`config.mk`:
```
export PLATFORM = asap7
export DESIGN_NAME = vector_alu_sequencer
export DESIGN_NICKNAME = d
export VERILOG_FILES = /design/src/rtl/vector_alu_sequencer.sv
export SDC_FILE = /design/constraint.sdc
export NUM_CORES = 1
export LEC_CHECK = 0
export ABC_CLOCK_PERIOD_IN_PS = 945
export BUFFER_PORTS_ARGS = -buffer_cell BUFx3_ASAP7_75t_R
export CORE_ASPECT_RATIO = 1.1
export CORE_MARGIN = 1.5
export CORE_UTILIZATION = 55
export CORNER = WC
export DETAILED_ROUTE_END_ITERATION = 8
export PLACE_DENSITY_LB_ADDON = 0.25
export SETUP_SLACK_MARGIN = 30.0
export SLEW_MARGIN = 20
export SYNTH_ARGS = -nofsm -noshare
export SYNTH_HDL_FRONTEND = slang
export SYNTH_SLANG_ARGS = --single-unit
export TNS_END_PERCENT = 10
```
`constraint.sdc`:
```
# times in ps, capacitances in fF
create_clock -name clk -period 945 [get_ports clk]
set_input_delay 47.25 -clock clk [delete_from_list [all_inputs] [get_ports clk]]
set_output_delay 47.25 -clock clk [all_outputs]
set_load 2 [all_outputs]
```
`src/rtl/vector_alu_sequencer.sv`:
```
// Vector ALU sequencer: feeds one packed vector operation to the scalar ALU one
// lane per cycle, assembles the per-lane results and summary flags, and hands
// the result vector to write-back through a valid/ready handshake.
module vector_alu_sequencer #(
    parameter int unsigned dataSize = 8,
    parameter int unsigned LANES    = 4
) (
    input  logic                      clk,
    input  logic                      rst,
    input  logic                      start_valid,
    output logic                      start_ready,
    input  logic [2:0]                op_select,
    input  logic                      scalar_mode,
    input  logic [LANES*dataSize-1:0] vec_a,
    input  logic [LANES*dataSize-1:0] vec_b,
    output logic [2:0]                alu_op,
    output logic [dataSize-1:0]       alu_operand1,
    output logic [dataSize-1:0]       alu_operand2,
    input  logic [dataSize-1:0]       alu_result,
    input  logic                      alu_neg,
    input  logic                      alu_zero,
    output logic [LANES*dataSize-1:0] result_vec,
    output logic                      result_valid,
    input  logic                      result_ready,
    output logic                      any_neg,
    output logic                      all_zero,
    output logic                      busy
);

    localparam int unsigned VEC_W = LANES * dataSize;
    localparam int unsigned IDX_W = (LANES > 1) ? $clog2(LANES) : 1;

    typedef enum logic [1:0] {
        IDLE = 2'd0,
        RUN  = 2'd1,
        DONE = 2'd2
    } state_t;

    state_t             state;
    state_t             state_next;
    logic [IDX_W-1:0]   idx;
    logic [VEC_W-1:0]   a_q;
    logic [VEC_W-1:0]   b_q;
    logic [2:0]         op_q;
    logic               scalar_q;
    logic               accept;
    logic               result_fire;
    logic               last_lane;

    assign accept      = start_valid && start_ready;
    assign result_fire = result_valid && result_ready;
    assign last_lane   = (idx == IDX_W'(LANES - 1));

    // State register plus handshake/status flags registered from the next state.
    always_ff @(posedge clk or posedge rst) begin
        if (rst) begin
            state        <= IDLE;
            start_ready  <= 1'b1;
            busy         <= 1'b0;
            result_valid <= 1'b0;
        end else begin
            state        <= state_next;
            start_ready  <= (state_next == IDLE);
            busy         <= (state_next != IDLE);
            result_valid <= (state_next == DONE);
        end
    end

    // Next-state decode and the combinational lane select toward the ALU.
    always_comb begin
        state_next   = state;
        alu_op       = '0;
        alu_operand1 = '0;
        alu_operand2 = '0;
        case (state)
            IDLE: begin
                if (accept) begin
                    state_next = RUN;
                end
            end
            RUN: begin
                alu_op = op_q;
                for (int i = 0; i < LANES; i++) begin
                    if (idx == IDX_W'(i)) begin
                        alu_operand1 = a_q[i*dataSize +: dataSize];
                        alu_operand2 = b_q[i*dataSize +: dataSize];
                    end
                end
                if (scalar_q) begin
                    alu_operand2 = b_q[dataSize-1:0];
                end
                if (last_lane) begin
                    state_next = DONE;
                end
            end
            DONE: begin
                if (result_fire) begin
                    state_next = IDLE;
                end
            end
            default: begin
                state_next = IDLE;
            end
        endcase
    end

    // Operand latch on accept, per-lane result capture and flag accumulation.
    always_ff @(posedge clk or posedge rst) begin
        if (rst) begin
            idx        <= '0;
            a_q        <= '0;
            b_q        <= '0;
            op_q       <= '0;
            scalar_q   <= 1'b0;
            result_vec <= '0;
            any_neg    <= 1'b0;
            all_zero   <= 1'b0;
        end else begin
            case (state)
                IDLE: begin
                    if (accept) begin
                        a_q        <= vec_a;
                        b_q        <= vec_b;
                        op_q       <= op_select;
                        scalar_q   <= scalar_mode;
                        result_vec <= '0;
                        all_zero   <= 1'b1;
                        any_neg    <= 1'b0;
                        idx        <= '0;
                    end
                end
                RUN: begin
                    for (int i = 0; i < LANES; i++) begin
                        if (idx == IDX_W'(i)) begin
                            result_vec[i*dataSize +: dataSize] <= alu_result;
                        end
                    end
                    all_zero <= all_zero & alu_zero;
                    any_neg  <= any_neg | alu_neg;
                    idx      <= last_lane ? '0 : idx + IDX_W'(1);
                end
                default: begin
                end
            endcase
        end
    end

endmodule
```
==> results of run 1 <==
-- worst max-delay path by stage --
stage	startpoint	endpoint	slack, ps	cells after the start
floorplan	rst	start_ready	240	1
CTS	idx[0]	alu_operand2[2]	273	5
global route	idx[0]	alu_operand2[2]	248	5
global placement	state[0]	result_vec[27]	373	5
detailed placement	state[0]	result_vec[26]	365	5
finish	idx[0]	alu_operand2[2]	275	5
-- per-stage QoR --
stage          instance area, sq um  setup WS (ps)
3_3_place_gp                   94.2            373
2_1_floorplan                  83.3            240
6_report                        105            275
4_1_cts                         102            273
5_1_grt                         105            248
3_5_place_dp                   94.5            365
-- cells by family after synthesis --
logic type | count (synthesis) | synth area share (%)
AND/OR/NAND/NOR | 151 | 17.1
AO/OA/AOI/OAI | 153 | 21.7
flip-flops | 108 | 52.1
buffers and inverters | 117 | 9.05
other | 1 | 0.0556
-- synthesized netlist by cell type --
library cell and instances:
AND2x2 12, AND3x1 15, AND4x1 1, AND5x1 2, AO21x1 4, AO221x1 6
AO32x1 16, AOI21x1 1, BUFx2 31, BUFx3 19, BUFx6f 2, DFFASRHQNx1 108
INVx1 62, INVx2 2, INVx3 1, NAND2x1 82, NOR2x1 10, NOR3x1 2
OA211x2 18, OA21x2 84, OA222x2 6, OAI21x1 17, OAI22x1 1, OR2x2 22
OR3x1 4, OR4x1 1, TIEHIx1 1
-- state kept, by name, indices dropped and copies added, names as in the netlist --
name,cells
result_valid,1
start_ready,1
scalar_q,1
b_q,32
any_neg,1
result_vec,32
op_q,3
busy,1
idx,2
all_zero,1
state,1
a_q,32
-- report_power, final --
| group | switching [uW] | internal (uW) |
|---|---|---|
| Combinational | 136 | 156 |
| Sequential | 35.8 | 174 |
| Clock | 30.5 | 16.7 |
| Total | 202 | 347 |
-- layout make-up --
type | instances | area, sq um | share of cell area (%)
sequential | 108 | 40.9 | 38.8
multi-input combinational | 304 | 30.5 | 28.9
timing repair buffer | 272 | 22.5 | 21.4
tie | 108 | 4.72 | 4.48
inverter | 65 | 2.95 | 2.79
tap | 90 | 2.62 | 2.49
clock buffer | 13 | 1.21 | 1.15
-- tightest hold or removal path: stages --
cell,delay [ps]
BUFx2,23
BUFx2,26
BUFx3,27
INVx4,30
-- layer usage --
layer  GRT usage (%)  part of all wire, %  wire length (microns)  vias to the layer above
M6                 0                    0                      0                        0
M4              2.67                   12                    219                       79
M2              22.3                   35                    635                     3262
M5              3.80                  5.1                     94                        0
M7                 0                    0                      0                        -
M3              18.2                   48                    884                      483
M1                 -                    -                      -                     2305
==> flow_metrics.tcl, run 1 <==
set metrics [dict create \
    post_drt_wl_per_cell_microns 1.91 \
    core_area_sq_um 138 \
    timing_max_transition_violations_final 0 \
    hold_violations 0 \
    r2r_cells 5 \
    place_congestion 0.558 \
    postCtsSetupRepairBufs 0 \
    synth_cell_types 27 \
    diodes 0 \
    synth_top_cell_by_area "DFFASRHQNx1" \
    rows 45 \
    crit_chain "INVx1, OA21x2, NOR3x1, OR3x1, BUFx3" \
    fillers 636 \
    min_period_over_period_pct 71.0 \
    area_growth_pct 34.2 \
    tns_ps 0 \
    cts.repair.resized 0 \
    status "finished clean" \
    min_period_ps 670 \
    via_count 6129 \
    cts_buffers 9 \
    reg2reg_slack_ps 339 \
    hold_class "in -> async" \
    drt_first_iter_violations 221 \
    grt.total_usage_pct 9.54 \
    drt-vias-per-instance 6.38 \
    syn_area_per_cell_sq_um 0.148 \
    grt_pass1_wl_microns 2800 \
    layout.nets 950 \
    cts.sinks 108 \
    insertion_delay_ps 97 \
    arrival_ps 623 \
    ys_warn_count 1 \
    critPathRequiredTime_ps 898 \
    crit_type "reg -> out" \
    worstMarginPinSlew_ps 240 \
    grt_pass1_vias 5444 \
    post-layout-total-power_uw 550 \
    holdBufCountCts 89 \
    die_area_sq_um 224 \
    final_cell_mix "BUFx3 (138), BUFx2 (132), DFFASRHQNx1 (108), TIEHIx1 (108), OA21x2 (84)" \
    synth_top_area_share_pct 52.1 \
    synth_seq_cells 108 \
    utilization_pct 76.6 \
    r2r-end "result_vec[26]" \
    dp_cells 819 \
    dieWidth_microns 14.4 \
    start_util_pct 57.0 \
    cts_tree "built" \
    synth_seq_area_share_pct 52.1 \
    port_buffers 137 \
    reg2reg_from "state[0]" \
    rsz0062_at_grt "false" \
    slowest_stage "DFFASRHQNx1" \
    drc_errors 0 \
    dp_hpwl_microns 1280 \
    p_leak_uw 1.08 \
    end_kind "output port" \
    cts_max_level 3 \
    hold_ws_ps 8.44 \
    cp_max_fo 23 \
    relSlewSlack_pct 25.1 \
    layout-drive-gt1-share_pct 49.5 \
    setup_viol 0 \
    powerDensity_nw_per_um2 5210 \
    postRouteWirelength_microns 1830 \
    max_stage_delay_ps 187 \
    grt_max_degree 79 \
    max-cap-violations 0 \
    synth.area.top_cells "DFFASRHQNx1 (52%), OA21x2 (11%), NAND2x1 (9.1%)" \
    netlist_area_sq_um 78.6 \
    start_kind "register" \
    clkSlewWorstSetupHoldPaths_ps 42 \
    ios 138 \
    root_buffer "BUFx4" \
    ant_nets 0 \
    fin_cells 960 \
    final_common_cell "BUFx3" \
    firstDrtPassIters 4 \
    fmax_ghz 1.49 \
    overflow 0 \
    die_h_microns 15.5 \
    path_buf_inv 2 \
    cts_max_path_buffers 2 \
    clock_skew_ps 6.73 \
    critPathTopFamily "flip-flops" \
    peakVddDrop_v 0.00153 \
    postSynthCellCount 530 \
]
Power figures use the tool's default switching activity.
==> inputs of run 2 (changes only) <==
--- a/config.mk
+++ b/config.mk
@@ -5,11 +5,11 @@
 export SDC_FILE = /design/constraint.sdc
 export NUM_CORES = 1
 export LEC_CHECK = 0
-export ABC_CLOCK_PERIOD_IN_PS = 945
+export ABC_CLOCK_PERIOD_IN_PS = 580
 export BUFFER_PORTS_ARGS = -buffer_cell BUFx3_ASAP7_75t_R
 export CORE_ASPECT_RATIO = 1.1
 export CORE_MARGIN = 1.5
-export CORE_UTILIZATION = 55
+export CORE_UTILIZATION = 50
 export CORNER = WC
 export DETAILED_ROUTE_END_ITERATION = 8
 export PLACE_DENSITY_LB_ADDON = 0.25
==> constraint.sdc (replaced) <==
# times in ps, capacitances in fF
create_clock -name clk -period 580 [get_ports clk]
set_input_delay 29 -clock clk [delete_from_list [all_inputs] [get_ports clk]]
set_output_delay 29 -clock clk [all_outputs]
set_load 2 [all_outputs]
==> run 2 against run 1 <==
Effect of this change: die area up 7.9%; cell count up 2.5%; critical path type unchanged; design area increased by 1.6%; clock skew down 0.081 ps; worst setup slack worse by 210 ps; register-to-register slack worse by 230 ps; clock power up 81%; clock-buffer cell count up 2; first-iteration DRC count down 12%; critical endpoint is now alu_operand2[1]; global-route usage down 0.43 points; sequential share of layout area down 0.60 points.
==> flow_metrics.tcl, run 2 (synthesis gave the netlist of run 1 again) <==
set metrics [dict create \
    status "finished clean" \
    dp_hpwl_microns 1280 \
    cp_max_fo 17 \
    cts_max_level 3 \
    via_count 6221 \
    start_util_pct 50.8 \
    fmax_ghz 1.96 \
    insertion_delay_ps 96 \
    grt_max_degree 79 \
    cts_max_path_buffers 2 \
    area_growth_pct 36.3 \
    fillers 800 \
    wl_m4_microns 192 \
    drt_first_iter_violations 194 \
    reg_top3 "a_q: 32 flops, b_q: 32 flops, result_vec: 32 flops" \
    timing_max_transition_violations_final 0 \
    reg2reg_slack_ps 105 \
    post_drt_wl_per_cell_microns 1.86 \
    root_buffer "BUFx4" \
    setup_viol 0 \
    dieWidth_microns 15.0 \
    ant_nets 0 \
    cts.sinks 108 \
    firstDrtPassIters 4 \
    r2r-end "a_q[26]" \
    final_cell_mix "BUFx2 (149), BUFx3 (138), DFFASRHQNx1 (108), TIEHIx1 (108), OA21x2 (84)" \
    grt.total_usage_pct 9.11 \
    critPathRequiredTime_ps 551 \
    cts_tree "built" \
    layout.nets 965 \
    worstMarginPinSlew_ps 218 \
    whs_path_depth 4 \
    crit_type "reg -> out" \
    drt-vias-per-instance 6.32 \
    hold_class "in -> reg" \
    hp-start "start_valid" \
    clock_skew_ps 6.65 \
    hold_violations 0 \
    post-layout-total-power_uw 909 \
    postRouteWirelength_microns 1830 \
    reg2reg_from "result_valid" \
    grt_pass1_wl_microns 2900 \
    tns_ps 0 \
    rows 48 \
    max-cap-violations 0 \
    wl_m2_microns 660 \
    relSlewSlack_pct 31.9 \
    p_leak_uw 1.10 \
    die_h_microns 16.1 \
    diodes 0 \
    min_period_over_period_pct 88.1 \
    peakVddDrop_v 0.00240 \
    rsz0062_at_grt "false" \
    ios 138 \
    port_buffers 137 \
    routed-wl-m3_microns 889 \
    r2r_cells 4 \
    end_kind "output port" \
    maxUsedRoutingLayer "M5" \
    final_common_cell "BUFx2" \
    worstHoldEndpoint "idx[1]" \
    layout-drive-gt1-share_pct 50.7 \
    grt_pass1_vias 5967 \
    overflow 0 \
    clkSlewWorstSetupHoldPaths_ps 42 \
    place_congestion 0.561 \
    start_kind "register" \
    min_period_ps 511 \
    drc_errors 0 \
    cts_buffers 9 \
    arrival_ps 482 \
    die_area_sq_um 241 \
    core_area_sq_um 155 \
    powerDensity_nw_per_um2 8480 \
]
-- run 2: cell count changes in the layout (fill, tap and decap cells not counted) --
cell | previous run | this run
INVx3 | 1 | 2
BUFx16f | 1 | 2
BUFx12f | 1 | 0
BUFx6f | 3 | 2
BUFx2 | 132 | 149
INVx2 | 2 | 1
NAND2x2 | 0 | 1
NAND2x1 | 82 | 81
BUFx8 | 0 | 1
INVx4 | 1 | 2
-- run 2: how the worst max path moves through the flow --
stage | to | cells after the start | start | slack [ps]
2_1_floorplan | b_q[1] | 6 | state[0] | 199
3_3_place_gp | scalar_q | 5 | state[0] | 121
3_5_place_dp | b_q[17] | 5 | state[0] | 112
4_1_cts | alu_operand2[1] | 5 | state[0] | 35
5_1_grt | alu_operand2[6] | 6 | idx[0] | 47
6_report | alu_operand2[1] | 5 | state[0] | 69
-- run 2: worst max-delay path, cell delays in order (launching register included) --
cell         delay (ps)
DFFASRHQNx1         121
INVx3                53
AND2x2               79
AND5x1               73
OR3x1                29
BUFx3                29
-- run 2: area by class of cell --
cell class / count / area (sq um) / share of cell area, %
sequential: 108 / 40.9 / 38.2
multi-input combinational: 304 / 30.6 / 28.5
timing repair buffer: 287 / 23.6 / 22.0
tie: 108 / 4.72 / 4.41
inverter: 65 / 2.96 / 2.76
tap: 96 / 2.80 / 2.61
clock buffer: 15 / 1.46 / 1.36
clock inverter: 1 / 0.0875 / 0.0816
-- run 2: per-layer routing --
metal	global-route usage (%)	vias to the layer above
M3	18.5	438
M7	0	-
M6	0	0
M1	-	2338
M5	3.34	0
M2	20.3	3363
M4	2.44	82
-- run 2: report_power, final --
part           total [uW]  switching, uW  internal, uW
registers             334           50.5           283
logic                 489            233           256
clock network        85.5           51.8          33.7
total                 909            335           572
-- run 2: repair_timing --
| action | CTS | global route |
|---|---|---|
| gates cloned | 0 | 0 |
| hold endpoints to repair | 168 | 14 |
| setup buffers | 3 | 1 |
| hold buffers | 135 | 2 |
| resized for setup | 1 | 1 |
| setup endpoints to repair | 6 | 2 |
-- run 2: metrics by stage --
step / utilization (%) / cell area (sq um) / worst slack (ps) / std cells / hold slack [ps]
CTS: 68.7 / 106 / 35.1 / 979 / 1.80
global route: 69.3 / 107 / 47.4 / 984 / 0.0159
global placement: 61.2 / 94.6 / 121 / 825 / 67.2
floorplan: - / 83.3 / 199 / 637 / 43.8
detailed placement: 61.2 / 94.6 / 112 / 825 / 67.4
finish: 69.3 / 107 / 68.8 / 984 / 6.59
==> inputs of run 3 (changes only) <==
--- a/config.mk
+++ b/config.mk
@@ -7,11 +7,14 @@
 export LEC_CHECK = 0
 export ABC_CLOCK_PERIOD_IN_PS = 580
 export BUFFER_PORTS_ARGS = -buffer_cell BUFx3_ASAP7_75t_R
+export CELL_PAD_IN_SITES_DETAIL_PLACEMENT = 0
+export CELL_PAD_IN_SITES_GLOBAL_PLACEMENT = 1
 export CORE_ASPECT_RATIO = 1.1
 export CORE_MARGIN = 1.5
-export CORE_UTILIZATION = 50
+export CORE_UTILIZATION = 40
 export CORNER = WC
 export DETAILED_ROUTE_END_ITERATION = 8
+export GPL_TIMING_DRIVEN = 0
 export PLACE_DENSITY_LB_ADDON = 0.25
 export SETUP_SLACK_MARGIN = 30.0
 export SLEW_MARGIN = 20
==> run 3 against run 2 <==
Effect of this change: critical path depth rose by 1; largest cell class unchanged; highest routed layer is now M6; clock skew rose by 0.24 ps; non-clock buffer count rose by 76; clock power rose by 12%; largest power group unchanged; clock-buffer cell count fell by 4; worst setup slack improved by 3.5 ps; routed wire length rose by 5.8%; register-to-register slack improved by 78 ps.
==> flow_metrics.tcl, run 3 (synthesis gave the netlist of run 1 again) <==
set metrics [dict create \
    layout.nets 1041 \
    cts_max_level 3 \
    dp_hpwl_microns 1460 \
    cts.sinks 108 \
    p_comb_share_pct 55.3 \
    max_stage_delay_ps 107 \
    power.internal_uw 603 \
    crit_chain "INVx2, NAND2x1, BUFx2, NOR3x1, OR3x1, BUFx3" \
    ios 138 \
    core_area_sq_um 194 \
    grt_pass1_wl_microns 3030 \
    end_kind "output port" \
    min_period_ps 508 \
    drc_errors 0 \
    firstDrtPassIters 4 \
    crit_type "reg -> out" \
    start_util_pct 40.4 \
    root_buffer "BUFx4" \
    final_cell_mix "BUFx2 (202), BUFx3 (156), DFFASRHQNx1 (108), TIEHIx1 (108), OA21x2 (84)" \
    min_period_over_period_pct 87.5 \
    final_common_cell "BUFx2" \
    p_clk_share_pct 10.0 \
    rows 54 \
    reg2reg_slack_ps 183 \
    start_kind "register" \
    peakVddDrop_v 0.00224 \
    max-cap-violations 0 \
    slowest_stage "DFFASRHQNx1" \
    routed-wl-m3_microns 915 \
    cts.repair.resized 0 \
    port_buffers 137 \
    timing_max_transition_violations_final 0 \
    hold_class "in -> reg" \
    grt_max_degree 32 \
    critPathRequiredTime_ps 551 \
    relSlewSlack_pct 56.2 \
    seqPwrFrac_pct 34.7 \
    place_congestion 0.605 \
    path_buf_inv 3 \
    maxUsedRoutingLayer "M6" \
    worst_slack_ps 72.3 \
    p_sw_uw 352 \
    layout-drive-gt1-share_pct 54.5 \
    rsz0062_at_grt "false" \
    dp_slack_ps 155 \
    cts_buffers 9 \
    fmax_ghz 1.97 \
    cp_max_fo 10 \
    tns_ps 0 \
    insertion_delay_ps 98 \
    grt.total_usage_pct 8.03 \
    drt-vias-per-instance 6.03 \
    critPathTopFamily "buffers and inverters" \
    via_count 6463 \
    clkSlewWorstSetupHoldPaths_ps 50 \
    dieWidth_microns 16.4 \
    swShare_pct 36.9 \
    wl_m4_microns 172 \
    grt_pass1_vias 6229 \
    wl_m2_microns 742 \
    setup_viol 0 \
    postRouteWirelength_microns 1930 \
    post_drt_wl_per_cell_microns 1.80 \
    hold_violations 0 \
    fillers 1068 \
    drt_first_iter_violations 138 \
    arrival_ps 479 \
    cts_tree "built" \
    reg_top3 "a_q: 32 flops, b_q: 32 flops, result_vec: 32 flops" \
    diodes 0 \
    ant_nets 0 \
    p_leak_uw 1.22 \
    die_h_microns 17.7 \
    overflow 0 \
    clock_skew_ps 6.89 \
    powerDensity_nw_per_um2 8380 \
    die_area_sq_um 290 \
    worstMarginPinSlew_ps 140 \
    area_growth_pct 45.2 \
    status "finished clean" \
    cts_max_path_buffers 2 \
]
[run 3: cell count changes in the layout (fill, tap and decap cells not counted), sizes merged]
cell / change
CKINVDC: +2
INV: +2
BUF: +72
[run 3: path summary, 6_finish.rpt]
kind / cells past startpoint / startpoint / end
hold reg to reg: 1 / result_vec[2] / result_vec[2]
max in group asynchronous: 6 / rst / a_q[7]
min in group asynchronous: 5 / rst / result_vec[31]
setup reg to reg: 6 / state[0] / a_q[7]
hold / removal: 4 / vec_a[20] / a_q[20]
setup / recovery: 6 / state[0] / alu_operand2[2]
[run 3: stage by stage]
step | util (%) | hold WS [ps] | cell area [sq um] | cells | total power (uW)
final | 58.7 | 4.17 | 114 | 1072 | 956
after global routing | 58.7 | 0.0189 | 114 | 1072 | 994
after CTS | 57.3 | 0.132 | 111 | 1035 | 955
after detailed placement | 51.1 | 48.1 | 99.5 | 885 | 849
after global placement | 50.6 | 67.2 | 98.4 | 882 | 844
after floorplan | - | 43.8 | 83.3 | 637 | 720
[run 3: power groups by stage]
stage	sequential (uW)	combinational (uW)	clock, uW
global placement	338	507	0
CTS	333	526	96.9
floorplan	331	390	0
global route	336	556	102
detailed placement	338	512	0
finish	331	529	95.6
[run 3: tightest hold or removal path: cells and delay by family]
| kind | cells | cell delay [ps] |
|---|---|---|
| buffers and inverters | 2 | 48 |
| and+or+nand+nor | 1 | 34 |
| AOI/OAI and AO/OA | 1 | 24 |
[run 3: routing by layer]
| layer | track usage, % | vias up |
|---|---|---|
| M1 | - | 2490 |
| M2 | 18.6 | 3484 |
| M3 | 15.8 | 399 |
| M4 | 1.88 | 88 |
| M5 | 3.18 | 2 |
| M6 | 0 | 0 |
| M7 | 0 | - |
[run 3: area by class of cell]
cell class	instances	area, sq um	area share, %
flip-flops and latches	108	40.9	35.9
multi-input cells	304	30.5	26.7
repair buffers	311	25.4	22.3
tie cells	108	4.72	4.14
plain buffers	52	4.21	3.69
well taps	108	3.15	2.76
inverters	65	2.97	2.61
clock buffers	11	1.27	1.11
clock inverters	5	0.933	0.818
[run 3: what timing repair did]
action / CTS / global route
endpoints found under the hold margin: 183 / 35
setup buffers: 0 / 2
setup endpoints to repair: 0 / 2
hold buffers: 134 / 35
